==> config.mk <==
export PLATFORM = asap7
export DESIGN_NAME = vjtag_bus_engine
export DESIGN_NICKNAME = d
export VERILOG_FILES = /design/src/rtl/vjtag_bus_engine.sv
export SDC_FILE = /design/constraint.sdc
export NUM_CORES = 1
export LEC_CHECK = 0
export BUFFER_PORTS_ARGS = -buffer_cell BUFx4_ASAP7_75t_R
export CORE_ASPECT_RATIO = 1.25
export CORE_UTILIZATION = 45
export CORNER = TC
export DETAILED_ROUTE_END_ITERATION = 12
export GPL_ROUTABILITY_DRIVEN = 0
export HOLD_SLACK_MARGIN = 2.0
export PLACE_DENSITY = 0.82
export REMOVE_ABC_BUFFERS = 1
export SYNTH_ARGS = -nofsm -noshare
export SYNTH_HDL_FRONTEND = slang
export SYNTH_SLANG_ARGS = --single-unit
==> constraint.sdc <==
# times in ps, capacitances in fF
create_clock -name clk -period 312 [get_ports clk]
set_clock_uncertainty 15 [all_clocks]
set_input_delay 46.8 -clock clk [delete_from_list [all_inputs] [get_ports clk]]
set_output_delay 46.8 -clock clk [all_outputs]
set_load 1 [all_outputs]
==> src/rtl/vjtag_bus_engine.sv <==
// Command-driven bus master: single/burst reads and writes, target reset
// control and per-beat request/response timeout.
module vjtag_bus_engine #(
  parameter int ADDR_WIDTH = 16,
  parameter int DATA_WIDTH = 16,
  parameter int LEN_WIDTH  = 4,
  parameter int ADDR_INC   = 1,
  parameter int TIMEOUT    = 255
) (
  input  logic                  clk,
  input  logic                  rst_n,
  input  logic                  cmd_valid,
  output logic                  cmd_ready,
  input  logic [7:0]            cmd_op,
  input  logic [ADDR_WIDTH-1:0] cmd_addr,
  input  logic [LEN_WIDTH-1:0]  cmd_len,
  input  logic                  wr_valid,
  output logic                  wr_ready,
  input  logic [DATA_WIDTH-1:0] wr_data,
  output logic                  rd_valid,
  input  logic                  rd_ready,
  output logic [DATA_WIDTH-1:0] rd_data,
  output logic [ADDR_WIDTH-1:0] address,
  output logic                  wvalid,
  output logic                  rvalid,
  output logic [DATA_WIDTH-1:0] wdata,
  input  logic                  ready,
  input  logic                  rsp_valid,
  input  logic [DATA_WIDTH-1:0] rsp_data,
  output logic                  rst_n_out,
  output logic                  busy,
  output logic                  done,
  output logic                  err_timeout
);

  typedef enum logic [2:0] {
    S_IDLE, S_WDATA, S_REQ, S_RESP, S_RDOUT, S_DONE
  } state_e;

  localparam int TW = $clog2(TIMEOUT + 1);

  localparam logic [7:0] OP_READ   = 8'h01;
  localparam logic [7:0] OP_WRITE  = 8'h02;
  localparam logic [7:0] OP_BREAD  = 8'h03;
  localparam logic [7:0] OP_BWRITE = 8'h04;
  localparam logic [7:0] OP_CLRERR = 8'h10;
  localparam logic [7:0] OP_RST_A  = 8'hFE;
  localparam logic [7:0] OP_RST_D  = 8'hFF;

  state_e                state_q;
  logic                  wr_q;
  logic [LEN_WIDTH-1:0]  cnt_q;
  logic [TW-1:0]         tmo_q;
  logic [ADDR_WIDTH-1:0] addr_q;
  logic [DATA_WIDTH-1:0] wdata_q;
  logic [DATA_WIDTH-1:0] rdata_q;
  logic                  rst_out_q;
  logic                  err_q;

  logic                  last;
  logic                  tmo_hit;
  logic [ADDR_WIDTH-1:0] addr_nxt;

  assign last     = (cnt_q == '0);
  assign tmo_hit  = (tmo_q >= TW'(TIMEOUT - 1));
  assign addr_nxt = addr_q + ADDR_WIDTH'(ADDR_INC);

  assign cmd_ready   = (state_q == S_IDLE);
  assign wr_ready    = (state_q == S_WDATA);
  assign wvalid      = (state_q == S_REQ) && wr_q;
  assign rvalid      = (state_q == S_REQ) && !wr_q;
  assign rd_valid    = (state_q == S_RDOUT);
  assign done        = (state_q == S_DONE);
  assign busy        = (state_q != S_IDLE);
  assign address     = addr_q;
  assign wdata       = wdata_q;
  assign rd_data     = rdata_q;
  assign rst_n_out   = rst_out_q;
  assign err_timeout = err_q;

  always_ff @(posedge clk or negedge rst_n) begin
    if (!rst_n) begin
      state_q   <= S_IDLE;
      wr_q      <= 1'b0;
      cnt_q     <= '0;
      tmo_q     <= '0;
      addr_q    <= '0;
      wdata_q   <= '0;
      rdata_q   <= '0;
      rst_out_q <= 1'b1;
      err_q     <= 1'b0;
    end else begin
      unique case (state_q)
        S_IDLE: begin
          if (cmd_valid) begin
            addr_q <= cmd_addr;
            tmo_q  <= '0;
            cnt_q  <= '0;
            case (cmd_op)
              OP_READ: begin
                wr_q    <= 1'b0;
                state_q <= S_REQ;
              end
              OP_WRITE: begin
                wr_q    <= 1'b1;
                state_q <= S_WDATA;
              end
              OP_BREAD: begin
                wr_q    <= 1'b0;
                cnt_q   <= cmd_len;
                state_q <= S_REQ;
              end
              OP_BWRITE: begin
                wr_q    <= 1'b1;
                cnt_q   <= cmd_len;
                state_q <= S_WDATA;
              end
              OP_CLRERR: begin
                err_q   <= 1'b0;
                state_q <= S_DONE;
              end
              OP_RST_A: begin
                rst_out_q <= 1'b0;
                state_q   <= S_DONE;
              end
              OP_RST_D: begin
                rst_out_q <= 1'b1;
                state_q   <= S_DONE;
              end
              default: state_q <= S_DONE;
            endcase
          end
        end
        S_WDATA: begin
          if (wr_valid) begin
            wdata_q <= wr_data;
            tmo_q   <= '0;
            state_q <= S_REQ;
          end
        end
        S_REQ: begin
          if (ready) begin
            if (!wr_q) begin
              // timer keeps running into RESP: one budget per beat
              tmo_q   <= tmo_q + TW'(1);
              state_q <= S_RESP;
            end else if (last) begin
              state_q <= S_DONE;
            end else begin
              cnt_q   <= cnt_q - LEN_WIDTH'(1);
              addr_q  <= addr_nxt;
              state_q <= S_WDATA;
            end
          end else if (tmo_hit) begin
            err_q   <= 1'b1;
            state_q <= S_DONE;
          end else begin
            tmo_q <= tmo_q + TW'(1);
          end
        end
        S_RESP: begin
          if (rsp_valid) begin
            rdata_q <= rsp_data;
            state_q <= S_RDOUT;
          end else if (tmo_hit) begin
            err_q   <= 1'b1;
            state_q <= S_DONE;
          end else begin
            tmo_q <= tmo_q + TW'(1);
          end
        end
        S_RDOUT: begin
          if (rd_ready) begin
            if (last) begin
              state_q <= S_DONE;
            end else begin
              cnt_q   <= cnt_q - LEN_WIDTH'(1);
              addr_q  <= addr_nxt;
              tmo_q   <= '0;
              state_q <= S_REQ;
            end
          end
        end
        S_DONE:  state_q <= S_IDLE;
        default: state_q <= S_IDLE;
      endcase
    end
  end

endmodule

Word level (Yosys, flattened, before mapping):

Index checks and enable logic that the tools add are counted.

* memories kept: 0
* input port bits: 67
* memory bits (writable): 0
* ROM bits: 0
* flip-flop bits (word level): 66
* latch bits: 0
* logic and storage cells: 98

* bitwise logic cells: 0
* shift-type cells: 0
* reduce and logical (&&, ||, !) cells: 22
* $mul: 0
* muxes and demuxes: 41
* equality and inequality tests: 22
* $lt $le $gt $ge: 1
* div/mod/pow operators: 0
* add/subtract/negate cells: 3

Operators by type and width (count)
* $mux 16: 5
* $mux 8: 8
* $pmux 16 s3: 1
* $pmux 8 s5: 1
* $mux 3: 9
* $mux 4: 6
* $add 16x1->16 const B: 1
* $eq 8x2->1 const B: 2
* $eq 8x8->1 const B: 2
* $pmux 3 s5: 1
* $ne 2x2->1 const B: 7
* $pmux 4 s3: 1
* $reduce_and 5->1: 2
* $reduce_and 3->1: 3
* $reduce_bool 3->1: 3
* $add 8x1->8 const B: 1
* $eq 8x1->1 const B: 1
* $eq 8x3->1 const B: 1
* $eq 8x5->1 const B: 1
* $ge 8x8->1 const B: 1
* $reduce_and 7->1: 1
* $eq 3x2->1 const B: 2
* $eq 3x3->1 const B: 2
* $pmux 3 s2: 1
* other kinds (15): 26

Logic depth before layout (Yosys ltp):

Gate-level depths: netlist (run 1).

* word-level depth: 5
* mapped depth: 8

Worst setup path after synthesis (run 1):

OpenSTA, ideal clock, no wires.

* path kind: flip-flop to flip-flop
* start point: register addr_q[2], in the netlist address[2]
* end point: register addr_q[15], in the netlist address[15]
* path buffers: 0
* path slack: 8.7 ps
* data arrival time: 260.1 ps
* cell stages (with the launch flop): 6
* data required time: 268.8 ps
* library setup time: 28.2 ps
* path through: DFFASRHQNx1 -> OR5x1 -> OR4x1 -> OR3x1 -> AO21x1 -> AOI22x1

* cells in the longest elaborated chain, start to end: 5

Ends and longest elaborated chain
* start: declaration: RTL line 54 `logic [ADDR_WIDTH-1:0] addr_q;`
* start signal: assignment: RTL line 96 `addr_q <= cmd_addr;`
* start signal: assignment: RTL line 151 `addr_q <= addr_nxt;`
* start signal: assignment: RTL line 178 `addr_q <= addr_nxt;`
* $add 16x1->16 *: RTL line 66 `assign addr_nxt = addr_q + ADDR_WIDTH'(ADDR_INC);`
* $mux 16 *: RTL line 147, 174
* $mux 16: RTL line 143 `if (!wr_q) begin`
* $mux 16: RTL line 142 `if (ready) begin`
* $pmux 16 s3 *: RTL line 93 `unique case (state_q)`

Every way passes the cells marked *; elsewhere a longest branch is shown, timed or not. The select of a mux whose other input is x is not followed.
A chain may end at the register's enable or synchronous reset.

Worst setup path after layout (run 1):

* start point: register state_q[1]
* end point: register addr_q[0], in the netlist address[0]

* cells in the longest elaborated chain, start to end: 3

Ends and longest elaborated chain
* start: declaration: RTL line 50 `state_e state_q;`
* start signal: assignment: RTL line 83 `state_q <= S_IDLE;`
* start signal: assignment: RTL line 102 `state_q <= S_REQ;`
* start signal: assignment: RTL line 106 `state_q <= S_WDATA;`
* $eq 3x2->1 (tied with other cells): RTL line 93
* $ne 2x2->1 (no line) (tied with other cells)
* $reduce_and 5->1 (no line)

Parallel ways exist; a longest one is shown, timed or not.

==> out/metrics.yaml, run 1 <==
run_status:
  outcome: "finished, final reports clean"
synth:
  ys_warn_count: 1
  synth_top_area_cell: "DFFASRHQNx1"
  syn_area_per_cell_um2: 0.134
  syn_area_um2: 58.5
  synth_top_area_share: 0.428
  synth_cell_type_count: 40
  synthCells: 436
  yosys_register_bits: 66
  ys_seq_area_frac: 0.428
  synth.top_cells.by_area: "DFFASRHQNx1 43%, AO21x1 9.1%, INVx1 5.2%"
  ys_async_sr_fraction: 1.00
  synth_ff_type: "DFFASRHQNx1"
finish:
  areaGrowthSynthToFinish_pct: 43.4
  layout-drive-gt1-share: 0.429
  fin_util: 0.665
  fillerInstances: 621
  most-common-layout-cells: "132 x BUFx4, 67 x INVx1, 66 x DFFASRHQNx1, 66 x TIEHIx1, 61 x AO21x1"
  nNetsFinal: 766
  diodes: 0
  final_common_cell: "BUFx4"
  regArea_um2: 25.0
  multi_input_area_um2: 28.4
cts:
  root_buffer: "BUFx4"
  cts_buffer_depth: 2
  clk-insertion-delay-late_ps: 63
  clk_pin_slew_ps: 23
  htreeDepth: 3
  clock_sinks: 66
  cts_buffers: 9
  tritoncts: "built"
power_and_ir_drop:
  ir_worst_vdd_mv: 7.19
  combPwrFrac: 0.634
  power_density_nw_per_um2: 20500
  p_clk_frac: 0.104
  p_leak_nw: 64.7
  p_sw_mw: 0.672
  p_sw_frac: 0.391
  cellInternalPower_mw: 1.05
  power_mw: 1.72
  seq_power_share: 0.261
place:
  port_buffers: 123
  dp_slack_ps: 9.72
  dp_hpwl_mm: 1.07
grt:
  grt_usage: 0.0965
  grt_max_degree: 58
  grt_pass1_vias: 4910
  grt_pass1_wl_mm: 2.28
  grt_overflow_total: 0
detailed_routing:
  ant_nets: 0
  drc: 0
  highest_layer: "M5"
  post_drt_wl_per_cell_um: 1.79
  wirelength_mm: 1.43
  wl_m4_um: 153
  vias: 5046
  via_per_inst: 6.34
  m2_length_um: 479
  first_pass_iters: 2
  drtIter0Drc: 113
  m3_length_um: 740
timing:
  slew_violations: 0
  finalHoldViolCount: 0
  tightest_slew_ps: 156
  fin_hold_ws_ps: 8.95
  period_minus_slack_ps: 309
  period_share: 0.990
  fmax_mhz: 3240
  layout_setup_ws_ps: 3.07
  setup_viol: 0
  rsz0062_at_grt: "yes"
  max-slew-margin-rel: 0.514
worst_setup_path:
  end_kind: "register"
  critPathMaxFanout: 23
  required_ps: 356
  rr_endpoint: "address[0]"
  cp.arrival_ps: 353
  reg2reg_depth: 6
  r2r_slack_ps: 3
  r2r_start: "state_q[1]"
  start_kind: "register"
  critical_path_class: "reg -> reg"
floorplan:
  die_y_um: 14.7
  std_cell_rows: 46
  die-width_um: 12.2
  start_util: 0.464
  io_pins: 124
  dieArea_um2: 180
  core_um2: 126
min_path:
  hold_end: "cnt_q[3]"
  min_path_type: "in -> reg"
  worstHoldStart: "cmd_len[3]"
  hold-path-cell-count: 3
job:
  maxCapViolations: 0
flip-flops by register name, summed over array words and instances, names as in the netlist, 3 cells and up:
signal / flops
wdata: 16
rd_data: 16
address: 16
state_q: 3
tmo_q: 8
cnt_q: 4
timing repair:
action,in CTS,in global routing
setup endpoints to repair,4,6
hold buffers,36,3
cloned,0,1
pin swaps,1,1
endpoints found under the hold margin,90,5
setup buffers,3,9
resized for setup,5,6
routing by layer:
layer	vias up	track usage
M1	1957	-
M2	2707	0.196
M3	315	0.209
M4	67	0.0335
M5	0	0.0300
M6	0	0
M7	-	0
how the worst max path moves through the flow:
| stage | from | endpoint | slack [ps] | cells past startpoint |
|---|---|---|---|---|
| 3_5_place_dp | state_q[1] | address[0] | 10 | 6 |
| 6_report | state_q[1] | address[0] | 3 | 6 |
| 5_1_grt | state_q[1] | cnt_q[0] | -2 | 6 |
| 4_1_cts | state_q[1] | rvalid | 0.8 | 5 |
| 2_1_floorplan | state_q[0] | cnt_q[3] | -77 | 5 |
| 3_3_place_gp | state_q[1] | address[0] | 13 | 6 |
critical path, stage by stage (launching register included):
cell and delay (ps):
DFFASRHQNx1 67, BUFx6f 28, BUFx3 20, OA21x2 26, AO221x2 66, OR3x1 42, OA211x2 38
power by group through the flow:
stage	sequential, mW	combinational (mW)	clock (mW)
6_report	0.449	1.09	0.179
3_3_place_gp	0.452	1.01	0
4_1_cts	0.449	1.05	0.181
2_1_floorplan	0.482	0.636	0
5_1_grt	0.456	1.13	0.190
3_5_place_dp	0.455	1.02	0
per-stage QoR:
stage,area (um2),setup TNS (ps),cells
5_1_grt,83.9,-5.76,796
2_1_floorplan,59.3,-1563,480
4_1_cts,82.6,0,783
6_report,83.9,0,796
3_5_place_dp,77.7,0,728
3_3_place_gp,77.7,0,728
cell families after synthesis:
kind of cell / Yosys count / synth area share
buf+inv: 92 / 0.0898
simple gates: 144 / 0.232
xor+xnor: 1 / 0.00274
compound gates: 132 / 0.247
other cells: 1 / 0.000748
flops: 66 / 0.428
final cells by class:
type,instances,share of cell area
Timing Repair Buffer,208,0.237
Clock inverter,5,0.00539
Sequential cell,66,0.298
Clock buffer,11,0.0151
Multi-Input combinational cell,277,0.339
Inverter,71,0.0384
Tie cell,66,0.0344
Tap cell,92,0.0320
synthesized netlist by cell type, types with 2 or more instances:
master,number
AND4x1,7
AO22x2,4
NAND2x2,2
BUFx3,6
OR5x1,7
AND2x2,25
OA211x2,4
AOI221x1,3
NOR3x1,2
BUFx6f,6
NAND2x1,17
DFFASRHQNx1,66
OAI21x1,9
AND5x1,2
AOI21x1,4
OR4x1,8
OA21x2,20
OAI22x1,8
AO21x1,61
OR2x2,9
OR3x1,18
INVx1,69
AND2x4,2
AOI22x1,5
AO221x1,2
AO32x1,4
AND3x1,16
BUFx2,9
NOR2x1,26
AO22x1,5
No activity file was read; power rests on OpenSTA's default activity.
==> run 2: changes to the inputs <==
--- a/config.mk
+++ b/config.mk
@@ -5,14 +5,14 @@
 export SDC_FILE = /design/constraint.sdc
 export NUM_CORES = 1
 export LEC_CHECK = 0
-export BUFFER_PORTS_ARGS = -buffer_cell BUFx4_ASAP7_75t_R
 export CORE_ASPECT_RATIO = 1.25
 export CORE_UTILIZATION = 45
 export CORNER = TC
 export DETAILED_ROUTE_END_ITERATION = 12
+export DONT_BUFFER_PORTS = 1
 export GPL_ROUTABILITY_DRIVEN = 0
 export HOLD_SLACK_MARGIN = 2.0
-export PLACE_DENSITY = 0.82
+export PLACE_DENSITY_LB_ADDON = 0.1
 export REMOVE_ABC_BUFFERS = 1
 export SYNTH_ARGS = -nofsm -noshare
 export SYNTH_HDL_FRONTEND = slang
==> out/metrics.yaml, run 2 (synthesis gave the netlist of run 1 again) <==
run_status:
  outcome: "finished, final reports clean"
finish:
  fin_util: 0.617
  nNetsFinal: 730
  diodes: 0
  layout-drive-gt1-share: 0.395
  most-common-layout-cells: "129 x BUFx2, 69 x INVx1, 66 x DFFASRHQNx1, 66 x TIEHIx1, 61 x AO21x1"
  stdcell_count: 760
  final_common_cell: "BUFx2"
  areaGrowthSynthToFinish_pct: 32.9
min_path:
  min_path_type: "in -> reg"
worst_setup_path:
  critical_path_class: "reg -> reg"
  end_kind: "register"
  r2r_slack_ps: 4
  required_ps: 353
  start_kind: "register"
  critPathMaxFanout: 7
  cp.arrival_ps: 348
cts:
  tritoncts: "built"
  clk-insertion-delay-late_ps: 63
  cts_buffers: 9
  root_buffer: "BUFx4"
  htreeDepth: 3
  clock_sinks: 66
  clk_pin_slew_ps: 25
  cts_buffer_depth: 2
detailed_routing:
  via_per_inst: 6.41
  drc: 0
  post_drt_wl_per_cell_um: 1.83
  vias: 4873
  ant_nets: 0
  wirelength_mm: 1.39
  first_pass_iters: 3
  drtIter0Drc: 80
timing:
  tightest_slew_ps: 128
  slew_violations: 0
  period_share: 0.986
  fmax_mhz: 3250
  rsz0062_at_grt: "no"
  finalHoldViolCount: 0
  max-slew-margin-rel: 0.600
  setup_viol: 0
  layout_setup_ws_ps: 4.47
  timing.setup.tns_ps: 0
  fin_hold_ws_ps: 3.78
  period_minus_slack_ps: 308
place:
  dp_hpwl_um: 958
  dp_cells: 607
  dp_slack_ps: 15.3
  port_buffers: 0
power_and_ir_drop:
  p_leak_nw: 55.4
  power_density_nw_per_um2: 20700
  ir_worst_vdd_mv: 6.77
floorplan:
  start_util: 0.464
  core_um2: 126
  die-width_um: 12.2
  die_y_um: 14.7
  dieArea_um2: 180
  io_pins: 124
  std_cell_rows: 46
grt:
  grt_pass1_wl_mm: 2.22
  grt_pass1_vias: 4661
  grt_max_degree: 66
  grt_overflow_total: 0
  grt_usage: 0.0941
job:
  maxCapViolations: 0
==> run 2: cell types whose count changed in the layout (fill, tap and decap cells not counted), sizes merged <==
| cell | before | now |
|---|---|---|
| BUF | 219 | 182 |
| INV | 76 | 77 |
==> run 2: cell type report <==
type / instances / area [um2]
timing repair buffer: 172 / 13.8
tap: 92 / 2.68
clock inverter: 6 / 0.598
tie: 66 / 2.89
sequential: 66 / 25.0
fill: 685 / 48.3
clock buffer: 10 / 1.12
multi-input combinational: 277 / 28.4
inverter: 71 / 3.19
==> run 2: metal layers <==
layer / routed length [um] / GRT usage
M2: 461 / 0.188
M3: 705 / 0.199
M4: 145 / 0.0393
M5: 81 / 0.0328
M6: 0 / 0
M7: 0 / 0
==> run 2: repair_timing <==
item                                   CTS  global route
pin swaps                                0             3
endpoints found under the hold margin  120            15
hold buffers                           116            15
setup endpoints to repair                1             5
setup buffers                            1             5
==> run 2: path summary, 6_finish.rpt <==
kind,from,end,depth (start not counted)
hold / removal,cmd_op[2],cnt_q[2],4
min in group asynchronous,rst_n,rst_n_out,5
max in group asynchronous,rst_n,wr_q,6
setup / recovery,address[3],address[13],7
setup reg to reg,address[3],address[13],7
hold reg to reg,address[12],address[12],1
==> run 2: critical path: stages, from the launching register on <==
cell	delay, ps
DFFASRHQNx1	66
OR5x1	70
OR4x1	51
BUFx3	25
OR3x1	33
OAI21x1	9
BUFx2	20
AOI22x1	10
==> run 2: power by group <==
group          switching [mW]  leakage (nW)  total (mW)  internal, mW
Sequential             0.0687          11.0       0.449         0.381
Combinational           0.492          42.2       0.980         0.488
Clock                   0.105          2.12       0.181        0.0766
==> run 2: metrics by stage <==
stage	instance area [um2]	total power, mW
final	77.7	1.61
after global routing	77.7	1.68
after CTS	75.9	1.58
after detailed placement	65.4	1.29
after global placement	65.4	1.29
after floorplan	59.3	1.12
==> run 3: changes to the inputs <==
--- a/config.mk
+++ b/config.mk
@@ -5,6 +5,7 @@
 export SDC_FILE = /design/constraint.sdc
 export NUM_CORES = 1
 export LEC_CHECK = 0
+export ABC_AREA = 1
 export CORE_ASPECT_RATIO = 1.25
 export CORE_UTILIZATION = 45
 export CORNER = TC
@@ -14,6 +15,7 @@
 export HOLD_SLACK_MARGIN = 2.0
 export PLACE_DENSITY_LB_ADDON = 0.1
 export REMOVE_ABC_BUFFERS = 1
+export SLEW_MARGIN = 20
 export SYNTH_ARGS = -nofsm -noshare
 export SYNTH_HDL_FRONTEND = slang
 export SYNTH_SLANG_ARGS = --single-unit
==> out/metrics.yaml, run 3 <==
run_status:
  outcome: "finished, final reports clean"
power_and_ir_drop:
  seq_power_share: 0.275
  cellInternalPower_mw: 0.885
  p_sw_mw: 0.811
  p_sw_frac: 0.478
  p_clk_frac: 0.108
  power_density_nw_per_um2: 19600
  p_leak_nw: 61.3
  combPwrFrac: 0.616
  ir_worst_vdd_mv: 6.94
worst_setup_path:
  required_ps: 250
  critical_path_class: "reg -> out"
  critPathMaxFanout: 17
  start_kind: "register"
  cp.arrival_ps: 242
  end_kind: "output pin"
grt:
  grt_max_degree: 56
  grt_overflow_total: 0
  grt_usage: 0.0963
  grt_pass1_wl_mm: 2.51
  grt_pass1_vias: 5364
synth:
  syn_area_per_cell_um2: 0.125
  ys_warn_count: 1
  synth_ff_type: "DFFASRHQNx1"
  synth_top_area_cell: "DFFASRHQNx1"
  synth_top_area_share: 0.372
  synthCells: 537
  ys_async_sr_fraction: 1.00
  yosys_register_bits: 66
  synth.top_cells.by_area: "DFFASRHQNx1 37%, OAI21x1 13%, NOR2x1 8.6%"
  yosysMostFrequentCell: "INVx1"
  ys_seq_area_frac: 0.372
  synth_cell_type_count: 28
  synth_common_cells: "90 x INVx1, 73 x OAI21x1, 66 x DFFASRHQNx1, 66 x NOR2x1, 56 x NAND2x1"
  syn_area_um2: 67.3
finish:
  fin_area_um2: 86.5
  stdcell_count: 863
  fillerInstances: 852
  most-common-layout-cells: "136 x BUFx2, 90 x INVx1, 73 x OAI21x1"
  fin_util: 0.588
  final_common_cell: "BUFx2"
  areaGrowthSynthToFinish_pct: 28.5
  layout-drive-gt1-share: 0.295
  nNetsFinal: 825
  diodes: 0
floorplan:
  die_y_um: 15.7
  start_util: 0.457
  io_pins: 124
  die-width_um: 12.9
  std_cell_rows: 50
  core_um2: 147
  dieArea_um2: 203
detailed_routing:
  via_per_inst: 6.29
  drtIter0Drc: 104
  first_pass_iters: 4
  ant_nets: 0
  wirelength_mm: 1.57
  post_drt_wl_per_cell_um: 1.82
  drc: 0
  vias: 5429
timing:
  timing.setup.tns_ps: 0
  slew_violations: 0
  period_minus_slack_ps: 304
  period_share: 0.974
  setup_viol: 0
  finalHoldViolCount: 0
  tightest_slew_ps: 114
  max-slew-margin-rel: 0.645
  fmax_mhz: 3290
cts:
  clk_pin_slew_ps: 25
  cts_buffer_depth: 2
  htreeDepth: 3
  clk-insertion-delay-late_ps: 64
  cts_buffers: 9
  root_buffer: "BUFx4"
  clock_sinks: 66
  tritoncts: "built"
job:
  maxCapViolations: 0
place:
  port_buffers: 0
  placed_area_um2: 73.7
  dp_hpwl_mm: 1.11
  dp_cells: 705
min_path:
  min_path_type: "in -> reg"
==> run 3: final timing paths <==
kind / depth (start not counted) / endpoint / slack, ps / from
max in group asynchronous: 5 / rd_data[9] / 186 / rst_n
min in group asynchronous: 4 / rst_n_out / 12 / rst_n
worst min-delay path: 3 / address[12] / 4 / cmd_addr[12]
worst max register to register: 9 / address[14] / 9 / state_q[0]
worst max-delay path: 4 / wr_ready / 8 / state_q[0]
worst min register to register: 3 / tmo_q[7] / 58 / tmo_q[7]
==> run 3: area by class of cell <==
type | instances | area [um2] | share of cell area
tap | 100 | 2.92 | 0.0337
clock inverter | 6 | 0.787 | 0.00910
timing repair buffer | 168 | 13.2 | 0.153
multi-input combinational | 354 | 36.4 | 0.421
sequential | 66 | 25.0 | 0.289
clock buffer | 10 | 1.12 | 0.0130
inverter | 93 | 4.13 | 0.0477
tie | 66 | 2.89 | 0.0334
==> run 3: repair_timing <==
item / in CTS / in global routing
pin swaps: 1 / 0
hold buffers: 131 / 7
setup buffers: 4 / 0
endpoints found under the hold margin: 118 / 7
setup endpoints to repair: 28 / 18
==> run 3: logic make-up after synthesis <==
family	Yosys count	synth area share
buf+inv	116	0.0907
other cells	1	0.000649
compound gates	152	0.246
simple gates	192	0.267
flops	66	0.372
xor+xnor	10	0.0238
==> run 3: per-stage QoR <==
step	power [mW]	setup WS (ps)	hold slack, ps
4_1_cts	1.69	1.94	2.01
3_5_place_dp	1.38	-9.53	11.9
6_report	1.70	8.07	4.11
5_1_grt	1.77	-1.00	2.76
3_3_place_gp	1.37	-8.38	11.9
2_1_floorplan	1.20	-239	5.13
==> run 3: per-layer routing <==
layer | routed length, um | GRT usage | up-vias
M6 | 0 | 0 | 0
M7 | 0 | 0 | -
M5 | 94 | 0.0338 | 0
M4 | 148 | 0.0305 | 99
M1 | - | - | 2084
M2 | 503 | 0.187 | 2936
M3 | 824 | 0.215 | 310
==> run 3: power groups by stage <==
stage	clock network, mW	registers, mW	logic, mW
detailed placement	0	0.481	0.896
global route	0.196	0.474	1.10
finish	0.184	0.467	1.05
global placement	0	0.480	0.893
floorplan	0	0.480	0.718
CTS	0.188	0.466	1.04
==> run 3: worst max-delay path: stages (launching register included) <==
cell and delay, ps:
DFFASRHQNx1 65, BUFx3 27, INVx1 16, AND3x2 39, BUFx6f 28
